File: config.mk
export PLATFORM = asap7
export DESIGN_NAME = seq_detect_ctrl
export DESIGN_NICKNAME = d
export VERILOG_FILES = /design/src/rtl/seq_detect_ctrl.sv
export SDC_FILE = /design/constraint.sdc
export NUM_CORES = 1
export LEC_CHECK = 0
export ABC_AREA = 0
export BUFFER_PORTS_ARGS = -buffer_cell BUFx2_ASAP7_75t_R
export CAP_MARGIN = 10
export CORE_MARGIN = 0.5
export CORE_UTILIZATION = 52
export CORNER = WC
export CTS_CLUSTER_SIZE = 30
export DETAILED_ROUTE_END_ITERATION = 6
export PLACE_DENSITY = 0.78
export SYNTH_ARGS = -nofsm -noshare
export SYNTH_HDL_FRONTEND = slang
export SYNTH_SLANG_ARGS = --single-unit
File: constraint.sdc
# times in ps, capacitances in fF
create_clock -name clock -period 610 [get_ports clock]
set_input_delay 30.5 -clock clock [delete_from_list [all_inputs] [get_ports clock]]
set_output_delay 30.5 -clock clock [all_outputs]
set_load 2 [all_outputs]
File: src/rtl/seq_detect_ctrl.sv
// seq_detect_ctrl: run controller for a bit-serial pattern detector.
// A start pulse captures the run configuration; during SCAN the block accepts
// bits from a valid/ready stream, flags pattern matches on z, counts matches and
// accepted bits, and ends the run on match limit, bit budget or abort.
// Build option: define SEQ_DETECT_CTRL_NONOVERLAP_EN for non-overlapping
// detection (fill restarts after every match); default is overlapping.
module seq_detect_ctrl #(
   parameter int MAX_LEN = 8,
   parameter int LEN_W   = 4,
   parameter int CNT_W   = 8
) (
   input  logic               clock,
   input  logic               reset,
   input  logic               start,
   input  logic               abort,
   input  logic [MAX_LEN-1:0] pattern,
   input  logic [LEN_W-1:0]   pat_len,
   input  logic [CNT_W-1:0]   max_matches,
   input  logic [CNT_W-1:0]   bit_budget,
   input  logic               x,
   input  logic               x_valid,
   output logic               x_ready,
   output logic               z,
   output logic               busy,
   output logic               done,
   output logic               err,
   output logic [CNT_W-1:0]   match_count,
   output logic [CNT_W-1:0]   bits_seen
);

   typedef enum logic [1:0] {IDLE, SCAN, DONE} state_t;

   localparam logic [LEN_W-1:0] LEN_MAX = LEN_W'(MAX_LEN);

   state_t             state_q;
   // Only MAX_LEN-1 past bits are stored: the incoming bit completes the window.
   logic [MAX_LEN-2:0] hist_q;
   logic [MAX_LEN-1:0] pat_q;
   logic [LEN_W-1:0]   fill_q, len_q;
   logic [CNT_W-1:0]   max_q, budget_q, mcnt_q, bcnt_q;
   logic               z_q, err_q;

   logic [MAX_LEN-1:0] hist_d, mask_d;
   logic [LEN_W-1:0]   fill_sat_d, fill_d;
   logic [CNT_W-1:0]   mcnt_d, bcnt_d;
   logic               accept_d, hit_d, limit_d, len_bad_d;

   // Next history, match detection, counter increments and run-end condition.
   always_comb begin
      accept_d   = (state_q == SCAN) && x_valid;
      hist_d     = {hist_q, x};
      fill_sat_d = (fill_q == LEN_MAX) ? fill_q : fill_q + LEN_W'(1);
      mask_d     = '0;
      for (int i = 0; i < MAX_LEN; i++) begin
         mask_d[i] = (LEN_W'(i) < len_q);
      end
      hit_d = accept_d && (fill_sat_d >= len_q) &&
              (((hist_d ^ pat_q) & mask_d) == '0);
`ifdef SEQ_DETECT_CTRL_NONOVERLAP_EN
      fill_d = hit_d ? '0 : fill_sat_d;
`else
      fill_d = fill_sat_d;
`endif
      // Counters stick at all-ones; a nonzero limit always ends the run first.
      mcnt_d    = (hit_d && !(&mcnt_q)) ? mcnt_q + CNT_W'(1) : mcnt_q;
      bcnt_d    = (accept_d && !(&bcnt_q)) ? bcnt_q + CNT_W'(1) : bcnt_q;
      limit_d   = ((max_q != '0) && (mcnt_d == max_q)) ||
                  ((budget_q != '0) && (bcnt_d == budget_q));
      len_bad_d = (pat_len == '0) || (pat_len > LEN_MAX);
   end

   // Run-control FSM with registered match pulse, error flag and counters.
   always_ff @(posedge clock) begin
      if (reset) begin
         state_q <= IDLE;
         hist_q  <= '0;
         fill_q  <= '0;
         z_q     <= 1'b0;
         err_q   <= 1'b0;
         mcnt_q  <= '0;
         bcnt_q  <= '0;
      end else begin
         z_q <= 1'b0;
         case (state_q)
            IDLE: begin
               if (start) begin
                  pat_q    <= pattern;
                  len_q    <= pat_len;
                  max_q    <= max_matches;
                  budget_q <= bit_budget;
                  hist_q   <= '0;
                  fill_q   <= '0;
                  mcnt_q   <= '0;
                  bcnt_q   <= '0;
                  err_q    <= len_bad_d;
                  state_q  <= len_bad_d ? DONE : SCAN;
               end
            end
            SCAN: begin
               if (accept_d) begin
                  hist_q <= hist_d[MAX_LEN-2:0];
                  fill_q <= fill_d;
                  bcnt_q <= bcnt_d;
                  mcnt_q <= mcnt_d;
                  z_q    <= hit_d;
               end
               if ((accept_d && limit_d) || abort) begin
                  state_q <= DONE;
               end
            end
            DONE: begin
               state_q <= IDLE;
            end
            default: begin
               state_q <= IDLE;
            end
         endcase
      end
   end

   assign x_ready     = (state_q == SCAN);
   assign busy        = (state_q == SCAN);
   assign done        = (state_q == DONE);
   assign z           = z_q;
   assign err         = err_q;
   assign match_count = mcnt_q;
   assign bits_seen   = bcnt_q;

endmodule

==> results.yml, run 1 <==
clocking:
  numCtsBuffers: 9
  clk_path_buf_depth: 2
  cts.sinks: 59
  clk_latency_ps: 99
  cts.reportedPaths.clkPinSlew_ps: 60
  cts_root_buffer: "BUFx2"
  cts_tree: "built"
  htreeDepth: 3
sta:
  max_freq_mhz: 1651
  hold_viol: 0
  final-setup-viol-count: 0
  relSlewSlack: 0.4246
  post-route-period-util: 0.9928
  skew_ps: 12.55
  fin_tns_setup_ps: 0
  tightest_slew_ps: 184.1
  post-route-min-period_ps: 605.6
  drv_slew: 0
  rsz0062_at_grt: "yes"
  fin_ws_ps: 4.400
critical_path:
  path_class: "reg2reg"
  worstPathMaxFanout: 7
  crit_slowest_cell: "OR5x2"
  crit_family: "simple AND/OR/NAND/NOR gates"
  cpPeakStageDelay_ps: 94
  critPathCaptureType: "flip-flop"
  worstSetupStartpointType: "flip-flop"
  required_ps: 681
  cp_cell_sequence: "OR5x2 > OR4x1 > AND4x1 > OA211x2 > NAND2x2 > BUFx6f > OAI21x1 > AO22x2 > AOI211x1 > AO31x2 > AND4x2"
  critPathArrivalTime_ps: 677
  critPathBufInv: 1
place:
  hpwl_um: 713
  io_buffers: 54
  placed_area_sq_um: 55.55
  gp_congestion: 0.5486
  place_ws_ps: 10.77
global_routing:
  grt_max_degree: 26
  grt_overflow: 0
  use_m4: 0.02838
  grt_pass1_vias: 3842
  use_m2: 0.2467
  grt.total_usage: 0.1130
  grt_most_used_layer: "M2"
  grt_pass1_wl_mm: 1.655
  use_m3: 0.2428
detailed_routing:
  route.m4.wl_um: 83
  vias: 3980
  routed_wl_um: 997
  drtIter0Drc: 109
  drc_errors: 0
  wl_m2_um: 368
  firstDrtPassIters: 4
  dr_wl_m3_um: 510
  ant_nets: 0
  wl_per_cell_um: 1.651
  vias_per_cell: 6.589
run_status:
  status: "finished, final reports clean"
finish:
  nets: 563
  fin_area_sq_um: 62.56
  diodes: 0
  drive_gt1_frac: 0.4682
  areaGrowthSynthToFinish_pct: 27.03
logic_synthesis:
  ys_types: 43
  syn_nets: 419
  synth_ff_type: "DFFHQNx1"
  postSynthAreaPerCell_sq_um: 0.1279
  synth-compound-area-share: 0.2442
  synth_xor_area_frac: 0.09177
  yosysWarnings: 1
  synth_simple_gate_area_frac: 0.2330
  synth_comb_area_leader: "compound AO/OA/AOI/OAI gates"
  postSynthCellCount: 385
  synthAdderAreaFrac: 0.002664
  synthArstFlopShare: 0
  yosysSeqAreaShare: 0.3493
  syn_area_sq_um: 49.25
  yosys_register_bits: 59
run:
  max_cap_viol_count: 0
power_and_ir_drop:
  power_density_nw_per_um2: 4085
  peakVddDrop_v: 0.001247
  leakagePower_uw: 0.7633
floorplanning:
  core_area_sq_um: 91.34
  fp.dieW_um: 10.73
  die_area_sq_um: 115.2
  io_pins: 55
  start_util: 0.5392
  rows: 35
  die_y_um: 10.73
hold_path:
  hold_class: "in2reg"
-- through the flow --
stage | cells | total power, uW | utilization | hold WS (ps)
after detailed placement | 515 | 193.6 | 0.6081 | 66.22
after CTS | 597 | 254.2 | 0.6781 | 0.6206
after floorplan | 385 | 182.7 | - | 21.82
after global routing | 604 | 262.9 | 0.6849 | 0.1393
final | 604 | 255.6 | 0.6849 | 5.329
after global placement | 515 | 192.7 | 0.6081 | 65.38
-- what timing repair did --
| item | 4_1_cts | 5_1_grt |
|---|---|---|
| hold buffers | 62 | 3 |
| setup buffers | 4 | 4 |
| endpoints found under the setup margin | 1 | 1 |
| gates resized for setup | 0 | 5 |
| endpoints found under the hold margin | 33 | 3 |
| pin swaps | 0 | 5 |
-- layout by cell type (no fill, tap or decap), types with 5 or more instances in the layout --
cell type and instances:
BUFx2 161, DFFHQNx1 58, AO21x1 52, INVx1 38
NOR2x1 34, OR3x1 20, XNOR2x2 19, AND3x1 18
OAI21x1 15, AND2x2 13, OR2x2 8, AND4x1 8
OAI22x1 7, XOR2x2 7, OA21x2 7, NAND2x1 6
OA211x2 6, AO32x1 5, AOI21x1 5, BUFx3 5
-- path summary, 6_finish.rpt --
path	from	end	slack (ps)	cells after the start
hold reg to reg	hist_q[6]$_SDFFE_PP0P_	hist_q[6]$_SDFFE_PP0P_	81	1
setup reg to reg	match_count[4]$_SDFFE_PP0P_	state_q[1]$_SDFFE_PP0P_	4	11
setup / recovery	match_count[4]$_SDFFE_PP0P_	state_q[1]$_SDFFE_PP0P_	4	11
hold / removal	bit_budget[7]	budget_q[7]$_DFFE_PP_	5	4
-- cell usage after synthesis, types with 3 or more instances --
| cell type | instances | share of area |
|---|---|---|
| AND2x2 | 13 | 0.023 |
| AOI21x1 | 5 | 0.012 |
| OAI22x1 | 7 | 0.021 |
| NOR2x1 | 34 | 0.060 |
| OA21x2 | 7 | 0.015 |
| INVx1 | 38 | 0.034 |
| AND3x1 | 18 | 0.032 |
| XNOR2x2 | 19 | 0.062 |
| OA211x2 | 6 | 0.014 |
| OR5x1 | 3 | 0.0071 |
| NAND2x1 | 7 | 0.012 |
| XOR2x2 | 7 | 0.023 |
| OR3x1 | 20 | 0.036 |
| OAI21x1 | 15 | 0.036 |
| AO21x1 | 52 | 0.092 |
| AO32x1 | 5 | 0.012 |
| OR2x2 | 8 | 0.014 |
| DFFHQNx1 | 59 | 0.35 |
| BUFx2 | 23 | 0.034 |
| AND4x1 | 8 | 0.017 |
| OR4x1 | 4 | 0.0083 |
| AO31x2 | 3 | 0.014 |
-- registers in the layout (all words and copies together), names as in the netlist --
register	count
match_count	8
pat_q	8
bits_seen	8
hist_q	7
budget_q	8
fill_q	4
state_q	2
z	1
err	1
max_q	8
len_q	4
-- tightest hold or removal path, stage by stage --
cell	delay (ps)
BUFx2	23
BUFx2	26
BUFx2	26
AO21x1	30
-- layout make-up --
cell class / instances / area, sq um
Clock inverter: 6 / 0.7873
Inverter: 39 / 1.720
Fill cell: 478 / 28.78
Multi-Input combinational cell: 261 / 28.21
Sequential cell: 59 / 17.22
Tap cell: 70 / 2.041
Clock buffer: 10 / 0.7727
Timing Repair Buffer: 159 / 11.81
-- per-layer routing --
layer  vias up  part of all wire
M1        1608                 -
M5           0             0.034
M2        2091              0.37
M3         230              0.51
M4          51             0.083
M7           -                 0
M6           0                 0
-- cell families (layout without fill, tap and decap cells) --
group	Yosys count	after routing
XOR/XNOR	28	28
buffers and inverters	65	214
AO/OA/AOI/OAI	109	109
flip-flops	59	59
AND/OR/NAND/NOR	123	123
adder cells (fa/ha/maj)	1	1
-- power by group --
part / internal, uW / switching [uW] / leakage (uW)
Sequential: 107 / 11.9 / 0.164
Combinational: 46.4 / 31.9 / 0.579
Clock: 19.0 / 38.9 / 0.0200
Total: 172 / 82.7 / 0.763
No activity file was read; power rests on OpenSTA's default activity.
==> run 2: changes to the inputs <==
CORE_UTILIZATION = 50   (was 52)
CTS_CLUSTER_SIZE = unset   (was 30)
PLACE_DENSITY = 0.75   (was 0.78)
==> results.yml, run 2 (synthesis gave the netlist of run 1 again) <==
clocking:
  clk_path_buf_depth: 2
  htreeDepth: 3
  numCtsBuffers: 9
  clk_latency_ps: 97
  cts_root_buffer: "BUFx2"
  cts.reportedPaths.clkPinSlew_ps: 47
  cts.sinks: 59
  cts_tree: "built"
finish:
  drive_gt1_frac: 0.4711
  nets: 566
  seqCellArea_sq_um: 17.20
  multi_input_area_sq_um: 28.21
  final_common_cell: "BUFx2"
  areaGrowthSynthToFinish_pct: 27.56
  num-fill-cells: 492
  diodes: 0
  final_util: 0.6541
  layout_common_cells: "BUFx2, DFFHQNx1, AO21x1"
hold_path:
  hp-start: "max_matches[6]"
  hold_class: "in2reg"
floorplanning:
  die_area_sq_um: 119.3
  fp.dieW_um: 10.92
  core_area_sq_um: 96.05
  die_y_um: 10.92
  io_pins: 55
  start_util: 0.5127
  rows: 36
global_routing:
  grt_pass1_wl_mm: 1.660
  grt_max_degree: 31
  grt_overflow: 0
  grt_pass1_vias: 3807
  grt.total_usage: 0.1083
place:
  place_ws_ps: 6.833
  io_buffers: 54
  gp_congestion: 0.5522
  hpwl_um: 721.8
detailed_routing:
  ant_nets: 0
  vias_per_cell: 6.479
  drtIter0Drc: 54
  route.m4.wl_um: 75
  wl_per_cell_um: 1.663
  vias: 3946
  wl_m2_um: 384
  dr_wl_m3_um: 523
  firstDrtPassIters: 4
  routed_wl_mm: 1.013
  drc_errors: 0
critical_path:
  cpPeakStageDelay_ps: 106
  cp.depth: 11
  critPathBufInv: 2
  crit_start: "fill_q[1]$_SDFFE_PP0P_"
  rr_worst_depth: 11
  crit_family: "simple AND/OR/NAND/NOR gates"
  endpoint: "state_q[1]$_SDFFE_PP0P_"
  worstSetupStartpointType: "flip-flop"
  critPathArrivalTime_ps: 675
  reg2reg_to: "state_q[1]$_SDFFE_PP0P_"
  worstPathMaxFanout: 5
  crit_slowest_cell: "DFFHQNx1"
  required_ps: 686
  reg2reg_setup_slack_ps: 11
  cp_cell_sequence: "BUFx2 > XOR2x2 > AO222x2 > AO221x2 > NAND2x2 > BUFx6f > OR5x1 > OAI21x1 > OR3x1 > AO31x2 > AND4x2"
  path_class: "reg2reg"
  regToRegStartpoint: "fill_q[1]$_SDFFE_PP0P_"
  critPathCaptureType: "flip-flop"
power_and_ir_drop:
  power_density_nw_per_um2: 4164
  power_uw: 261.6
  switching_share: 0.2914
  sequentialPowerShare: 0.453
  leakagePower_uw: 0.7692
  p_clk_frac: 0.237
  p_sw_uw: 76.22
  peakVddDrop_v: 0.001623
  p_int_uw: 184.6
  combPwrFrac: 0.310
sta:
  rsz0062_at_grt: "yes"
  tightest_slew_ps: 212.5
  skew_ps: 9.470
  final-setup-viol-count: 0
  max_freq_mhz: 1669
  post-route-period-util: 0.9820
  drv_slew: 0
  post-route-min-period_ps: 599.0
  relSlewSlack: 0.3360
  hold_viol: 0
  fin_hold_ws_ps: 10.62
  fin_ws_ps: 10.98
run:
  max_cap_viol_count: 0
run_status:
  status: "finished, final reports clean"
[run 2: changes by cell type in the layout (fill, tap and decap cells not counted), moves of 2 or more]
cell,previous run,this run
BUFx10,0,2
BUFx2,161,169
BUFx3,5,2
INVx3,2,0
INVx5,2,0
[run 2: final cells by class]
type | count | share of cell area
inverters | 39 | 0.02762
multi-input cells | 261 | 0.4491
repair buffers | 162 | 0.1919
flip-flops and latches | 59 | 0.2738
well taps | 72 | 0.03342
clock buffers | 16 | 0.02414
[run 2: power by group through the flow]
stage / clock [uW] / combinational, uW / sequential (uW)
after global routing: 65.8 / 84.6 / 119
final: 62.0 / 81.0 / 119
after global placement: 0 / 70.6 / 123
after floorplan: 0 / 62.6 / 120
after CTS: 62.6 / 77.4 / 119
after detailed placement: 0 / 71.7 / 123
[run 2: worst reg2reg max path: cells and delay by family (launching register included)]
family,cells,stage delay (ps)
AOI/OAI and AO/OA,4,150
xor gates and xnor gates,1,50
buffers and inverters,2,84
DFF,1,106
and+or+nand+nor,4,189
[run 2: timing repair]
item	4_1_cts	5_1_grt
setup endpoints to repair	1	1
setup buffers	1	11
hold buffers	64	1
resized for setup	0	2
hold endpoints to repair	33	1
pin swaps	0	6
[run 2: stage by stage]
stage	std cells	TNS, ps	instance area, sq um
2_1_floorplan	385	-6.823	49.25
3_3_place_gp	516	0	55.59
3_5_place_dp	516	0	55.59
4_1_cts	597	0	61.85
5_1_grt	609	-3.272	62.83
6_report	609	0	62.83
[run 2: worst min path at each step]
stage | endpoint | cells after the start | slack (ps)
after floorplan | state_q[0]$_SDFFE_PP0P_ | 1 | 22
after global placement | state_q[0]$_SDFFE_PP0P_ | 2 | 66
after detailed placement | state_q[0]$_SDFFE_PP0P_ | 2 | 66
after CTS | state_q[0]$_SDFFE_PP0P_ | 5 | 2
after global routing | pat_q[7]$_DFFE_PP_ | 4 | 1
final | max_q[6]$_DFFE_PP_ | 4 | 11
[run 2: routing by layer]
metal	share of wire	track usage	vias to the layer above
M7	0	0	-
M6	0	0	0
M5	0.029	0.03137	0
M4	0.074	0.03498	41
M3	0.52	0.2300	220
M2	0.38	0.2293	2071
M1	-	-	1614
